===== config.mk =====
export PLATFORM = asap7
export DESIGN_NAME = store_buffer
export DESIGN_NICKNAME = d
export VERILOG_FILES = /design/src/rtl/store_buffer_pkg.sv /design/src/rtl/store_buffer_sb_fifo.sv /design/src/rtl/store_buffer.sv
export SDC_FILE = /design/constraint.sdc
export NUM_CORES = 1
export LEC_CHECK = 0
export ABC_AREA = 1
export BUFFER_PORTS_ARGS = -buffer_cell BUFx2_ASAP7_75t_R
export CORE_ASPECT_RATIO = 0.8
export CORE_MARGIN = 1
export CORE_UTILIZATION = 30
export CORNER = TC
export CTS_CLUSTER_DIAMETER = 8
export CTS_CLUSTER_SIZE = 16
export DETAILED_ROUTE_END_ITERATION = 16
export SYNTH_ARGS = -nofsm -noshare
export SYNTH_HDL_FRONTEND = slang
export SYNTH_SLANG_ARGS = --single-unit

===== constraint.sdc =====
# times in ps, capacitances in fF
create_clock -name clock -period 1030 [get_ports clock]
set_input_delay 154.5 -clock clock [delete_from_list [all_inputs] [get_ports clock]]
set_output_delay 154.5 -clock clock [all_outputs]
set_load 1 [all_outputs]

===== src/rtl/store_buffer_pkg.sv =====
// Shared definitions for the store buffer: default depth and the buffered entry layout.
package store_buffer_pkg;

  localparam int DEPTH_DEFAULT = 4;

  typedef struct packed {
    logic [29:0] word_addr;
    logic [31:0] data;
  } sb_entry_t;

endpackage


===== src/rtl/store_buffer_sb_fifo.sv =====
// Circular FIFO of buffered stores with head/tail pointers, occupancy count and an
// in-place data update port used when a new store coalesces into an existing entry.
module sb_fifo
  import store_buffer_pkg::*;
#(
  parameter int DEPTH = DEPTH_DEFAULT
) (
  input  logic                           clock,
  input  logic                           reset,
  input  logic                           push,
  input  sb_entry_t                      push_entry,
  input  logic                           pop,
  input  logic                           upd,
  input  logic [$clog2(DEPTH)-1:0]       upd_idx,
  input  logic [31:0]                    upd_data,
  output sb_entry_t [DEPTH-1:0]          entries,
  output logic [DEPTH-1:0]               valid,
  output logic [$clog2(DEPTH)-1:0]       head,
  output logic [$clog2(DEPTH):0]         count
);

  localparam int PW = $clog2(DEPTH);
  localparam int CW = PW + 1;

  sb_entry_t [DEPTH-1:0] mem;
  logic [PW-1:0]         tail;

  assign entries = mem;

  // Entry storage carries no reset; validity comes only from head/count.
  always_ff @(posedge clock) begin
    if (push) mem[tail] <= push_entry;
    if (upd) mem[upd_idx].data <= upd_data;
  end

  always_ff @(posedge clock) begin
    if (reset) begin
      head  <= '0;
      tail  <= '0;
      count <= '0;
    end else begin
      if (push) tail <= tail + PW'(1);
      if (pop) head <= head + PW'(1);
      case ({push, pop})
        2'b10:   count <= count + CW'(1);
        2'b01:   count <= count - CW'(1);
        default: count <= count;
      endcase
    end
  end

  // An entry is live when its distance from head (mod DEPTH) is below count.
  always_comb begin
    valid = '0;
    for (int i = 0; i < DEPTH; i++) begin
      valid[i] = (CW'(PW'(i) - head) < count);
    end
  end

endmodule


===== src/rtl/store_buffer.sv =====
// Write buffer between CPU and data memory: queues stores, forwards them to loads,
// coalesces same-word stores and drains to memory whenever the port is free.
module store_buffer
  import store_buffer_pkg::*;
#(
  parameter int DEPTH = DEPTH_DEFAULT
) (
  input  logic        clock,
  input  logic        reset,
  input  logic        cpu_wr,
  input  logic        cpu_rd,
  input  logic [31:0] cpu_addr,
  input  logic [31:0] cpu_wdata,
  output logic [31:0] cpu_rdata,
  output logic        cpu_stall,
  output logic        empty,
  output logic        mwr,
  output logic        moe,
  output logic [31:0] ma,
  output logic [31:0] mwd,
  input  logic [31:0] mrd
);

  localparam int PW = $clog2(DEPTH);
  localparam int CW = PW + 1;

  sb_entry_t [DEPTH-1:0] entries;
  logic [DEPTH-1:0]      valid;
  logic [PW-1:0]         head;
  logic [CW-1:0]         count;
  logic                  full;
  logic                  drain;
  logic                  accept;
  logic                  hit;
  logic [PW-1:0]         hit_idx;
  logic                  coalesce;
  logic                  push;
  sb_entry_t             push_entry;

  assign full      = (count == CW'(DEPTH));
  assign empty     = (count == '0);
  // Reset suppresses the drain so buffered stores are discarded, not written.
  assign drain     = !empty && (!cpu_rd || full) && !reset;
  assign cpu_stall = !reset && full && (cpu_rd || cpu_wr);
  assign accept    = cpu_wr && !cpu_stall;

  // At most one live entry can hold a given word, so the last hit is the only hit.
  always_comb begin
    hit     = 1'b0;
    hit_idx = '0;
    for (int i = 0; i < DEPTH; i++) begin
      if (valid[i] && (entries[i].word_addr == cpu_addr[31:2])) begin
        hit     = 1'b1;
        hit_idx = PW'(i);
      end
    end
  end

  // A head that leaves memory this cycle cannot absorb the new data.
  assign coalesce             = accept && hit && !((hit_idx == head) && drain);
  assign push                 = accept && !coalesce;
  assign push_entry.word_addr = cpu_addr[31:2];
  assign push_entry.data      = cpu_wdata;

  sb_fifo #(.DEPTH(DEPTH)) u_fifo (
    .clock      (clock),
    .reset      (reset),
    .push       (push),
    .push_entry (push_entry),
    .pop        (drain),
    .upd        (coalesce),
    .upd_idx    (hit_idx),
    .upd_data   (cpu_wdata),
    .entries    (entries),
    .valid      (valid),
    .head       (head),
    .count      (count)
  );

  always_comb begin
    cpu_rdata = '0;
    if (cpu_rd) cpu_rdata = hit ? entries[hit_idx].data : mrd;
  end

  always_comb begin
    mwr = 1'b0;
    moe = cpu_rd;
    ma  = cpu_addr;
    mwd = '0;
    if (drain) begin
      mwr = 1'b1;
      moe = 1'b0;
      ma  = {entries[head].word_addr, 2'b00};
      mwd = entries[head].data;
    end
  end

endmodule


# Yosys cells after proc, flatten, opt, wreduce, memory -nomap -nowiden
# Index checks and enable logic that the tools add are counted.
[op_classes]
muxes = 26
order_cmp = 9
n_addsub = 8
eq_ne = 8
reduce_logical = 25
[ops]
columns = ["op", "count"]
rows = [
  ["248-bit bitwise mux", 2],
  ["248-bit 2-to-1 mux", 2],
  ["62-bit binary-select mux with 2-bit select", 2],
  ["62-bit demux with 2-bit select", 2],
  ["32-bit 2-to-1 mux", 6],
  ["62-bit 2-to-1 mux", 2],
  ["30-bit == test", 4],
  ["1-bit logical AND", 15],
  ["3-bit < comparator", 4],
  ["2-bit by 3-bit < comparator with 1-bit output (second input constant)", 3],
  ["1-bit 2-to-1 mux", 7],
  ["1-bit logical NOT", 6],
  ["3-bit case mux with 2 select lines", 1],
  ["1-bit by 2-bit subtractor with 3-bit output (first input constant)", 2],
  ["2-bit by 2-bit subtractor with 3-bit output (first input constant)", 2],
  ["2-bit by 1-bit adder with 2-bit output (second input constant)", 2],
  ["2-bit by 1-bit greater-or-equal comparator with 1-bit output (second input constant)", 2],
  ["2-bit 2-to-1 mux", 2],
  ["3-bit by 1-bit adder with 3-bit output (second input constant)", 1],
  ["3-bit == test (second input constant)", 1],
  ["3-bit logical NOT", 1],
  ["3-bit by 1-bit subtractor with 3-bit output (second input constant)", 1],
  ["2-bit by 1-bit == test with 1-bit output (second input constant)", 1],
  ["2-bit == test", 1],
  ["other kinds (3)", 4],
]
[word_totals]
word_cells = 87
out_inout_bits = 100
ff_bits = 255
in_bits = 100

# Longest topological paths before layout
# Gate-level depths: netlist of the first run.
[depth]
ltp_word = 15
ltp_mapped = 20
mapped_depth_nobuf = 18

# Cells and area by module
# A second synthesis of the first run with hierarchy kept.
[unflattened]
cells_unflattened = 2791
area_unflattened_um2 = 312.522
[modules_own_cells]
columns = ["mod", "cells_each", "instances", "seq_area_each_um2", "area_each_um2"]
rows = [
  ["sb_fifo", 1408, 1, 74.358, 180.442],
  ["store_buffer", 1383, 1, 0.000, 132.080],
]

# Least setup slack after synthesis of the first run
# Ideal clock, no wire load.
[synth_timing]
path_kind = "input-to-output"
startpoint = "in cpu_addr[2]"
endpoint = "out cpu_rdata[10]"
path_stages = 15
n_path_buf = 2
required_time_ps = 875.5
arrival_ps = 474.0
setup_slack_ps = 401.5
cell_sequence = "BUFx3 XOR2x2 AND2x2 NAND2x1 NOR2x1 NAND2x1 NOR2x1 NAND2x1 NOR2x1 INVx1 BUFx2 OA21x2 AO21x1 AND3x1 NOR2x1"
[synth_via]
elab_chain_len = 9
word_cells_on_any_way = 19
cone_classes = "eq/ne (4); mux (11); reduce/logical (4)"
[synth_lines]
columns = ["item", "line", "source"]
rows = [
  ["start: declaration", "store_buffer.sv:12", "input logic [31:0] cpu_addr,"],
  ["30-bit == test", "store_buffer.sv:52", "if (valid[i] && (entries[i].word_addr == cpu_addr[31:2])) begin"],
  ["1-bit logical AND", "store_buffer.sv:52", ""],
  ["1-bit 2-to-1 mux", "store_buffer.sv:52", ""],
  ["2-bit 2-to-1 mux (2 in series)", "store_buffer.sv:52", ""],
  ["62-bit binary-select mux with 2-bit select", "store_buffer.sv:82", "if (cpu_rd) cpu_rdata = hit ? entries[hit_idx].data : mrd;"],
  ["32-bit 2-to-1 mux (implied by the code)", "store_buffer.sv:82", ""],
  ["32-bit 2-to-1 mux * (2 in series)", "store_buffer.sv:82", ""],
  ["end: declaration", "store_buffer.sv:14", "output logic [31:0] cpu_rdata,"],
]
# Every way passes the cells marked *; elsewhere a longest branch is shown, timed or not. The select of a mux whose other input is x is not followed.

# Worst setup path after layout of the first run
[layout_timing]
startpoint = "reg u_fifo.head[1]"
endpoint = "out cpu_rdata[30]"
[layout_via]
elab_chain_len = 10
word_cells_on_any_way = 23
cone_classes = "add/sub (4); order compare (4); mux (11); reduce/logical (4)"
[layout_lines]
columns = ["item", "line", "source"]
rows = [
  ["start: declaration", "store_buffer_sb_fifo.sv:18", "output logic [$clog2(DEPTH)-1:0] head,"],
  ["start signal: assignment", "store_buffer_sb_fifo.sv:43", "if (pop) head <= head + PW'(1);"],
  ["1-bit by 2-bit subtractor with 3-bit output", "store_buffer_sb_fifo.sv:56", "valid[i] = (CW'(PW'(i) - head) < count);"],
  ["3-bit < comparator", "store_buffer_sb_fifo.sv:56", ""],
  ["1-bit logical AND", "store_buffer.sv:52", ""],
  ["1-bit 2-to-1 mux", "store_buffer.sv:52", ""],
  ["2-bit 2-to-1 mux (2 in series)", "store_buffer.sv:52", ""],
  ["62-bit binary-select mux with 2-bit select", "store_buffer.sv:82", ""],
  ["32-bit 2-to-1 mux (implied by the code)", "store_buffer.sv:82", ""],
  ["32-bit 2-to-1 mux * (2 in series)", "store_buffer.sv:82", ""],
]
# Marks and branches as above.

==> qor.yml, run 1 <==
status: "completed"
first_iter_violations: 380
hold_violations: 0
ctsResizeCount: 0
numPortBuffers: 199
async_reset_ff_share_pct: 0
syn_area_per_cell_um2: 0.123
cts_buffer_depth: 3
critPathArrivalTime_ps: 717
yosysWarnings: 1
cpPeakStageDelay_ps: 133
postSynthCellCount: 2362
fin_area_um2: 307
worstReg2RegEnd: "u_fifo.entries[50]"
ys_ff_latch: 255
rows: 102
grt-ovfl-total: 0
place_area_um2: 295
crit_required_ps: 876
syn2layout_area_growth_pct: 5.62
grt_use_total_pct: 8.59
critical_path_class: "flip-flop to primary output"
min_from: "u_fifo.tail[1]"
numCtsBuffers: 23
wl_m2_mm: 3.36
hpwl_mm: 5.53
rr_startpoint: "u_fifo.head[1]"
num_io_pins: 200
nets: 2490
final_antenna_net_count: 0
cp.depth: 13
p_leak_nw: 257
post-cts-setup-buffer-count: 0
tightest_slew_ps: 298
drt-wirelength-per-cell_um: 3.03
multi_input_area_um2: 188
synth_top_flop_cell: "DFFHQNx1"
finalCritPeriodShare_pct: 84.6
synth_nets: 2462
layout.cells.most_common: "NAND2x1"
setup_violations: 0
reg2reg_slack_ps: 248
worstRegToRegCells: 16
num-fill-cells: 4505
die_x_um: 36.8
dieArea_um2: 1100
tns_ps: 0
syn-cell-area_um2: 291
cp-end-kind: "primary output"
cp_cell_sequence: "INVx2 -> BUFx3 -> AO21x1 -> OAI21x1 -> NAND2x1 -> NOR2x1 -> INVx1 -> BUFx3 -> OA21x2 -> AO21x1 -> AND3x1 -> NOR2x1 -> BUFx2"
period_minus_slack_ps: 871
max_freq_ghz: 1.15
layout_common_cells: "NAND2x1 (340), OA21x2 (319), DFFHQNx1 (253)"
htreeDepth: 1
ff_latch_area_um2: 74.4
skew_ps: 9.72
max_slew_margin_pct: 6.98
cp_num_buf_inv: 5
hp-class: "flip-flop to flip-flop"
finish.utilization_pct: 32.1
startpoint_type: "flip-flop"
top_layer: "M6"
hold_path_depth: 1
routed-wl-m3_mm: 3.63
dieHeight_um: 29.8
clk_pin_slew_ps: 15
insertion_delay_ps: 97
ys_seq_area_share_pct: 25.6
cp_slowest_cell: "DFFHQNx2"
core-area_um2: 956
firstDrtPassIters: 6
cts.sinks: 255
detail_route.vias_per_cell: 7.82
wl_m4_um: 840
critPathMaxFanout: 39
power_mw: 1.49
wl_mm: 8.06
pwr_density_cell_nw_per_um2: 4840
cts-root-buf: "BUFx8"
num_vias: 20796
hold_buffers: 0
drc: 0
layout-drive-gt1-share_pct: 34.4
cts_tree: "built"
whs_endpoint: "u_fifo.tail[1]"
grt_max_degree: 108
path_delay_family: "buffers and inverters"
rsz0062_at_grt: "false"
maxCapViolCount: 0
start_util_pct: 30.4
ys_types: 33
ir_drop_v: 0.00146
globalplace.congestion: 0.583
finalMaxSlewViolations: 0
grt_pass1_wl_mm: 11.6
num_antenna_cells: 0
grt_pass1_vias: 18048
==> routing by layer <==
layer	track usage, %	up-vias
M7	0	-
M6	0	0
M5	1.51	4
M4	2.59	180
M3	16.0	1169
M2	21.8	11685
M1	-	7758
==> cell usage after synthesis (12+ instances only) <==
library cell	n	share of area, %
AND3x1	48	1.4
AND4x1	12	0.42
BUFx3	56	1.7
DFFHQNx1	255	26
AO21x1	250	7.5
AND2x2	26	0.78
XNOR2x2	43	2.4
XOR2x2	87	4.8
OA21x2	319	11
NOR2x1	141	4.2
NAND3x2	33	3.3
NAND2x2	35	1.8
AOI21x1	40	1.6
NAND3x1	116	6.4
OAI21x1	178	7.1
BUFx12f	12	1.1
BUFx2	141	3.5
NAND2x1	340	10
INVx1	182	2.7
==> how the worst max path moves through the flow <==
stage	to	slack, ps	start
floorplan	cpu_rdata[10]	402	cpu_addr[2]
finish	cpu_rdata[30]	159	u_fifo.head[1]
global placement	cpu_rdata[3]	239	cpu_addr[16]
detailed placement	cpu_rdata[6]	236	cpu_addr[16]
global route	cpu_rdata[29]	132	u_fifo.head[1]
CTS	cpu_rdata[25]	157	u_fifo.head[0]
==> sequential cells by signal, summed over array words and instances (netlist names) <==
register	flops
u_fifo.count	3
u_fifo.entries	248
u_fifo.head	2
u_fifo.tail	2
==> worst reg2reg max path: cells and delay by family (launching register included) <==
| family | cells | stage delay [ps] |
|---|---|---|
| flops | 1 | 137 |
| compound gates | 4 | 261 |
| buf+inv | 3 | 166 |
| simple gates | 9 | 198 |
==> kinds of logic after synthesis <==
logic type	count (synthesis)	synth area share (%)
flip-flops	255	25.6
AO/OA/AOI/OAI	795	27.9
AND/OR/NAND/NOR	771	29.5
XOR/XNOR	130	7.18
buffers and inverters	411	9.84
==> metrics by stage <==
step | worst slack, ps | hold slack, ps | std cells
finish | 159 | 69.0 | 2660
CTS | 157 | 68.6 | 2657
floorplan | 402 | 63.4 | 2362
global route | 132 | 70.1 | 2660
detailed placement | 236 | 68.5 | 2618
global placement | 239 | 67.7 | 2618
==> area by class of cell <==
| type | instances | share of cell area, % |
|---|---|---|
| Multi-Input combinational cell | 1696 | 61.1 |
| Inverter | 188 | 2.76 |
| Tap cell | 256 | 2.43 |
| Sequential cell | 255 | 24.2 |
| Clock inverter | 6 | 0.537 |
| Clock buffer | 33 | 2.85 |
| Timing Repair Buffer | 226 | 6.05 |
==> power breakdown <==
| part | leakage, nW | total, mW | internal [mW] | switching, mW |
|---|---|---|---|---|
| clock network | 14.6 | 0.313 | 0.182 | 0.132 |
| registers | 58.2 | 0.527 | 0.440 | 0.0864 |
| logic | 185 | 0.645 | 0.322 | 0.323 |
| total | 257 | 1.49 | 0.944 | 0.541 |
(Power assumes the default switching activity.)
==> run 2, diff against run 1 <==
Clock period 1030 ps to 870 ps, I/O delays scaled along.
==> run 2 against run 1 <==
  * Via count rose by 0.73%
  * Die area did not move
  * Final cell count rose by 0.23%
  * Combinational power rose by 18%
  * Critical path depth did not move
  * Utilization fell by 0.067 points
  * Worst hold slack got worse by 11 ps
  * Final area fell by 0.21%
  * Sequential share of layout area rose by 0.051 points
==> qor.yml, run 2 (synthesized netlist as in run 1, its figures left out) <==
internal_power_mw: 1.11
skew_ps: 10.1
grt-ovfl-total: 0
num_vias: 20948
max_slew_margin_pct: 21.9
crit_required_ps: 740
finalMaxSlewViolations: 0
grt_pass1_wl_mm: 11.6
power_mw: 1.76
num_io_pins: 200
grt_pass1_vias: 17882
dpl_worst_slack_ps: 126
p_sw_share_pct: 36.7
tns_ps: 0
grt_use_total_pct: 8.65
tightest_slew_ps: 250
hpwl_mm: 5.51
period_minus_slack_ps: 769
rsz0062_at_grt: "false"
cp_cell_sequence: "XOR2x2 -> NAND2x1 -> AOI21x1 -> OAI21x1 -> NAND2x1 -> NOR2x1 -> INVx1 -> BUFx3 -> OA21x2 -> AO21x1 -> AND3x1 -> NOR2x1 -> BUFx2"
hold_violations: 0
grt_max_degree: 126
htreeDepth: 1
ir_drop_v: 0.00229
firstDrtPassIters: 4
startpoint_type: "flip-flop"
start_util_pct: 30.4
largest_reg_flops: 248
num_antenna_cells: 0
finalCritPeriodShare_pct: 88.3
p_leak_nw: 256
layout-drive-gt1-share_pct: 34.6
numPortBuffers: 199
nets: 2496
pwr_density_cell_nw_per_um2: 5750
power.switching_mw: 0.646
layout.cells.most_common: "NAND2x1"
gr-usage-m2_pct: 22.4
rows: 102
hold_buffers: 0
first_iter_violations: 303
post-cts-setup-buffer-count: 0
dieArea_um2: 1100
globalplace.congestion: 0.590
grt-busiest-layer: "M2"
dieHeight_um: 29.8
cp-end-kind: "primary output"
cp_slowest_cell: "DFFHQNx3"
grtUsagem4_pct: 2.28
cts-root-buf: "BUFx8"
insertion_delay_ps: 99
critPathMaxFanout: 32
max_freq_ghz: 1.30
cts_tree: "built"
power_frac_clock_pct: 21.8
stdcell_count: 2666
grtUsagem3_pct: 16.1
setup_violations: 0
cpPeakStageDelay_ps: 112
dp_cells: 2625
critPathArrivalTime_ps: 638
drc: 0
cts_buffer_depth: 3
die_x_um: 36.8
numCtsBuffers: 25
wl_mm: 8.15
critical_path_class: "flip-flop to primary output"
clk_pin_slew_ps: 15
setup_slack_ps: 101
cts.sinks: 255
layout_common_cells: "NAND2x1 (340), OA21x2 (319), DFFHQNx1 (253)"
num-fill-cells: 4381
syn2layout_area_growth_pct: 5.39
detail_route.vias_per_cell: 7.86
seqPwrFrac_pct: 35.1
hp-class: "input pin to flip-flop"
drt-wirelength-per-cell_um: 3.06
maxCapViolCount: 0
p_comb_share_pct: 43.1
core-area_um2: 956
status: "completed"
final_antenna_net_count: 0
finish.utilization_pct: 32.0
ctsResizeCount: 0
==> run 2: cell types whose count changed in the layout (fill, tap and decap cells not counted), sizes merged <==
| cell | change |
|---|---|
| CKINVDC | -1 |
| INV | +6 |
| BUF | +1 |
==> run 2: layer usage <==
layer,vias up,wire length (um)
M5,2,221
M7,-,0
M3,1162,3630
M6,0,0
M2,11856,3490
M4,161,802
M1,7767,-
==> run 2: metrics by stage <==
stage          instance area [um2]  hold slack (ps)
2_1_floorplan                  291             63.4
3_3_place_gp                   296             66.5
3_5_place_dp                   296             67.2
4_1_cts                        306             52.8
5_1_grt                        306             52.9
6_report                       306             57.6
==> run 2: power by group through the flow <==
| stage | clock, mW | sequential (mW) | combinational (mW) |
|---|---|---|---|
| 3_5_place_dp | 0 | 0.629 | 0.757 |
| 6_report | 0.383 | 0.619 | 0.759 |
| 2_1_floorplan | 0 | 0.608 | 0.678 |
| 3_3_place_gp | 0 | 0.629 | 0.757 |
| 4_1_cts | 0.386 | 0.619 | 0.761 |
| 5_1_grt | 0.397 | 0.626 | 0.794 |
==> run 2: final cells by class <==
| type | instances | area [um2] | share of cell area [%] |
|---|---|---|---|
| multi-input cells | 1696 | 188 | 61.3 |
| well taps | 256 | 7.46 | 2.44 |
| repair buffers | 230 | 17.7 | 5.79 |
| clock inverters | 11 | 2.03 | 0.662 |
| clock buffers | 30 | 8.53 | 2.79 |
| flip-flops and latches | 255 | 74.4 | 24.3 |
| inverters | 188 | 8.46 | 2.76 |
==> run 2: worst paths after layout <==
check	start	end	slack, ps	cells after the start
max	u_fifo.head[0]	cpu_rdata[12]	101	13
min	cpu_wdata[9]	u_fifo.entries[195]	58	3
max reg2reg	u_fifo.head[0]	u_fifo.entries[26]	148	17
min reg2reg	u_fifo.tail[1]	u_fifo.tail[1]	67	1
==> run 2: worst max-delay path, delay by kind of cell (launching register included) <==
kind	cells	cell delay [ps]
xor+xnor	1	58
compound gates	4	98
flops	1	112
simple gates	5	129
buf+inv	3	114
==> run 3, diff against run 2 <==
Settings changed: RECOVER_POWER set to 100.
==> run 3 against run 2 <==
  * First-iteration DRC count rose by 2.0%
  * The flow now finishes with violations (capacitance limit, slew limit)
  * Global-route usage did not move
  * Final cell count did not move
  * Critical endpoint unchanged
  * Clock-buffer cell count did not move
  * Routed wire length rose by 0.36%
==> qor.yml, run 3 (synthesized netlist as in run 1, its figures left out) <==
dieArea_um2: 1100
skew_ps: 9.78
layout-drive-gt1-share_pct: 34.2
hpwl_mm: 5.51
start_util_pct: 30.4
core-area_um2: 956
die_x_um: 36.8
cts-root-buf: "BUFx8"
wl_m4_um: 805
insertion_delay_ps: 98
final_antenna_net_count: 0
grt_pass1_vias: 17882
setup_violations: 0
max_slew_margin_pct: -65.0
num_io_pins: 200
cts_tree: "built"
nets: 2496
power_frac_clock_pct: 21.8
ir_drop_v: 0.00223
layout.cells.most_common: "NAND2x1"
period_minus_slack_ps: 809
status: "finished, violations left"
wl_mm: 8.18
cts.sinks: 255
tightest_slew_ps: 528
violations: "capacitance limit, slew limit"
hold_buffers: 0
max_freq_ghz: 1.24
p_leak_nw: 253
internal_power_mw: 1.12
cp_cell_sequence: "INVx1 -> OA21x2 -> OA21x2 -> OAI21x1 -> NAND2x1 -> NOR2x1 -> INVx1 -> BUFx2 -> OA21x2 -> AO21x1 -> AND3x1 -> NOR2x1 -> BUFx2"
grt-ovfl-total: 0
cp-end-kind: "primary output"
cp_num_buf_inv: 4
post-cts-setup-buffer-count: 0
drc: 0
num_vias: 20985
hp-class: "input pin to flip-flop"
numPortBuffers: 199
syn2layout_area_growth_pct: 4.86
drt-wirelength-per-cell_um: 3.07
p_comb_share_pct: 43.1
wl_m2_mm: 3.51
path_common_cell: "OA21x2"
grt_pass1_wl_mm: 11.6
grt_use_total_pct: 8.65
pwr_density_cell_nw_per_um2: 5780
dieHeight_um: 29.8
crit_required_ps: 740
hold_violations: 0
cpPeakStageDelay_ps: 110
globalplace.congestion: 0.590
grt_max_degree: 126
largest_reg_flops: 248
clk_pin_slew_ps: 14
numCtsBuffers: 25
num_antenna_cells: 0
cts_buffer_depth: 3
startpoint_type: "flip-flop"
first_iter_violations: 309
critPathArrivalTime_ps: 678
detail_route.vias_per_cell: 7.87
p_sw_share_pct: 36.6
seqPwrFrac_pct: 35.1
firstDrtPassIters: 4
finalCritPeriodShare_pct: 93.0
rsz0062_at_grt: "false"
maxCapViolCount: 1
ctsResizeCount: 0
cp_slowest_cell: "DFFHQNx3"
tns_ps: 0
layout_common_cells: "NAND2x1 (340), OA21x2 (319), DFFHQNx1 (253)"
htreeDepth: 1
critPathMaxFanout: 32
rows: 102
routed-wl-m3_mm: 3.65
critical_path_class: "flip-flop to primary output"
finalMaxSlewViolations: 322
power.switching_mw: 0.646
path_delay_family: "buffers and inverters"
power_mw: 1.76
## run 3: cell types whose count changed in the layout (fill, tap and decap cells not counted)
cell | previous run | this run
INVx4 | 2 | 1
BUFx2 | 200 | 213
BUFx10 | 2 | 1
BUFx3 | 23 | 17
NAND3x2 | 33 | 28
BUFx6f | 7 | 1
NOR2x1 | 141 | 144
NOR2x2 | 4 | 1
INVx1 | 176 | 178
INVx2 | 10 | 9
NAND3x1 | 116 | 121
## run 3: final cells by class
type                            instances  area, um2
Fill cell                            4396        652
Multi-Input combinational cell       1696        187
Sequential cell                       255       74.4
Timing Repair Buffer                  230       17.1
Clock buffer                           30       8.53
Inverter                              188       8.40
Tap cell                              256       7.46
Clock inverter                         11       2.03
## run 3: power groups by stage
stage | logic (mW) | clock network [mW] | registers, mW
final | 0.760 | 0.384 | 0.618
after global routing | 0.794 | 0.397 | 0.626
after CTS | 0.761 | 0.386 | 0.619
after detailed placement | 0.757 | 0 | 0.629
after global placement | 0.757 | 0 | 0.629
after floorplan | 0.678 | 0 | 0.608
## run 3: worst paths after layout
check | endpoint | startpoint | slack, ps | cells past startpoint
max | cpu_rdata[12] | u_fifo.head[0] | 61 | 13
min | u_fifo.entries[71] | cpu_wdata[9] | 58 | 3
max reg2reg | u_fifo.entries[106] | u_fifo.head[0] | 74 | 16
min reg2reg | u_fifo.tail[1] | u_fifo.tail[1] | 67 | 1
## run 3: layer usage
layer / part of all wire (%) / GRT usage (%)
M2: 43 / 22.4
M3: 45 / 16.1
M4: 9.8 / 2.28
M5: 2.7 / 1.50
M6: 0 / 0
M7: 0 / 0
## run 3: worst min-delay path: cells and delay by family
family / cells / cell delay (ps)
compound gates: 1 / 9
simple gates: 1 / 7
buf+inv: 1 / 21
## run 3: per-stage QoR
stage	worst slack (ps)	hold slack, ps	cell area (um2)	util [%]	instances
6_report	61.0	57.5	305	31.9	2666
5_1_grt	42.1	52.9	305	31.9	2666
4_1_cts	99.3	52.8	306	32.0	2666
3_5_place_dp	126	67.2	296	30.9	2625
3_3_place_gp	126	66.5	296	30.9	2625
2_1_floorplan	290	63.4	291	-	2362
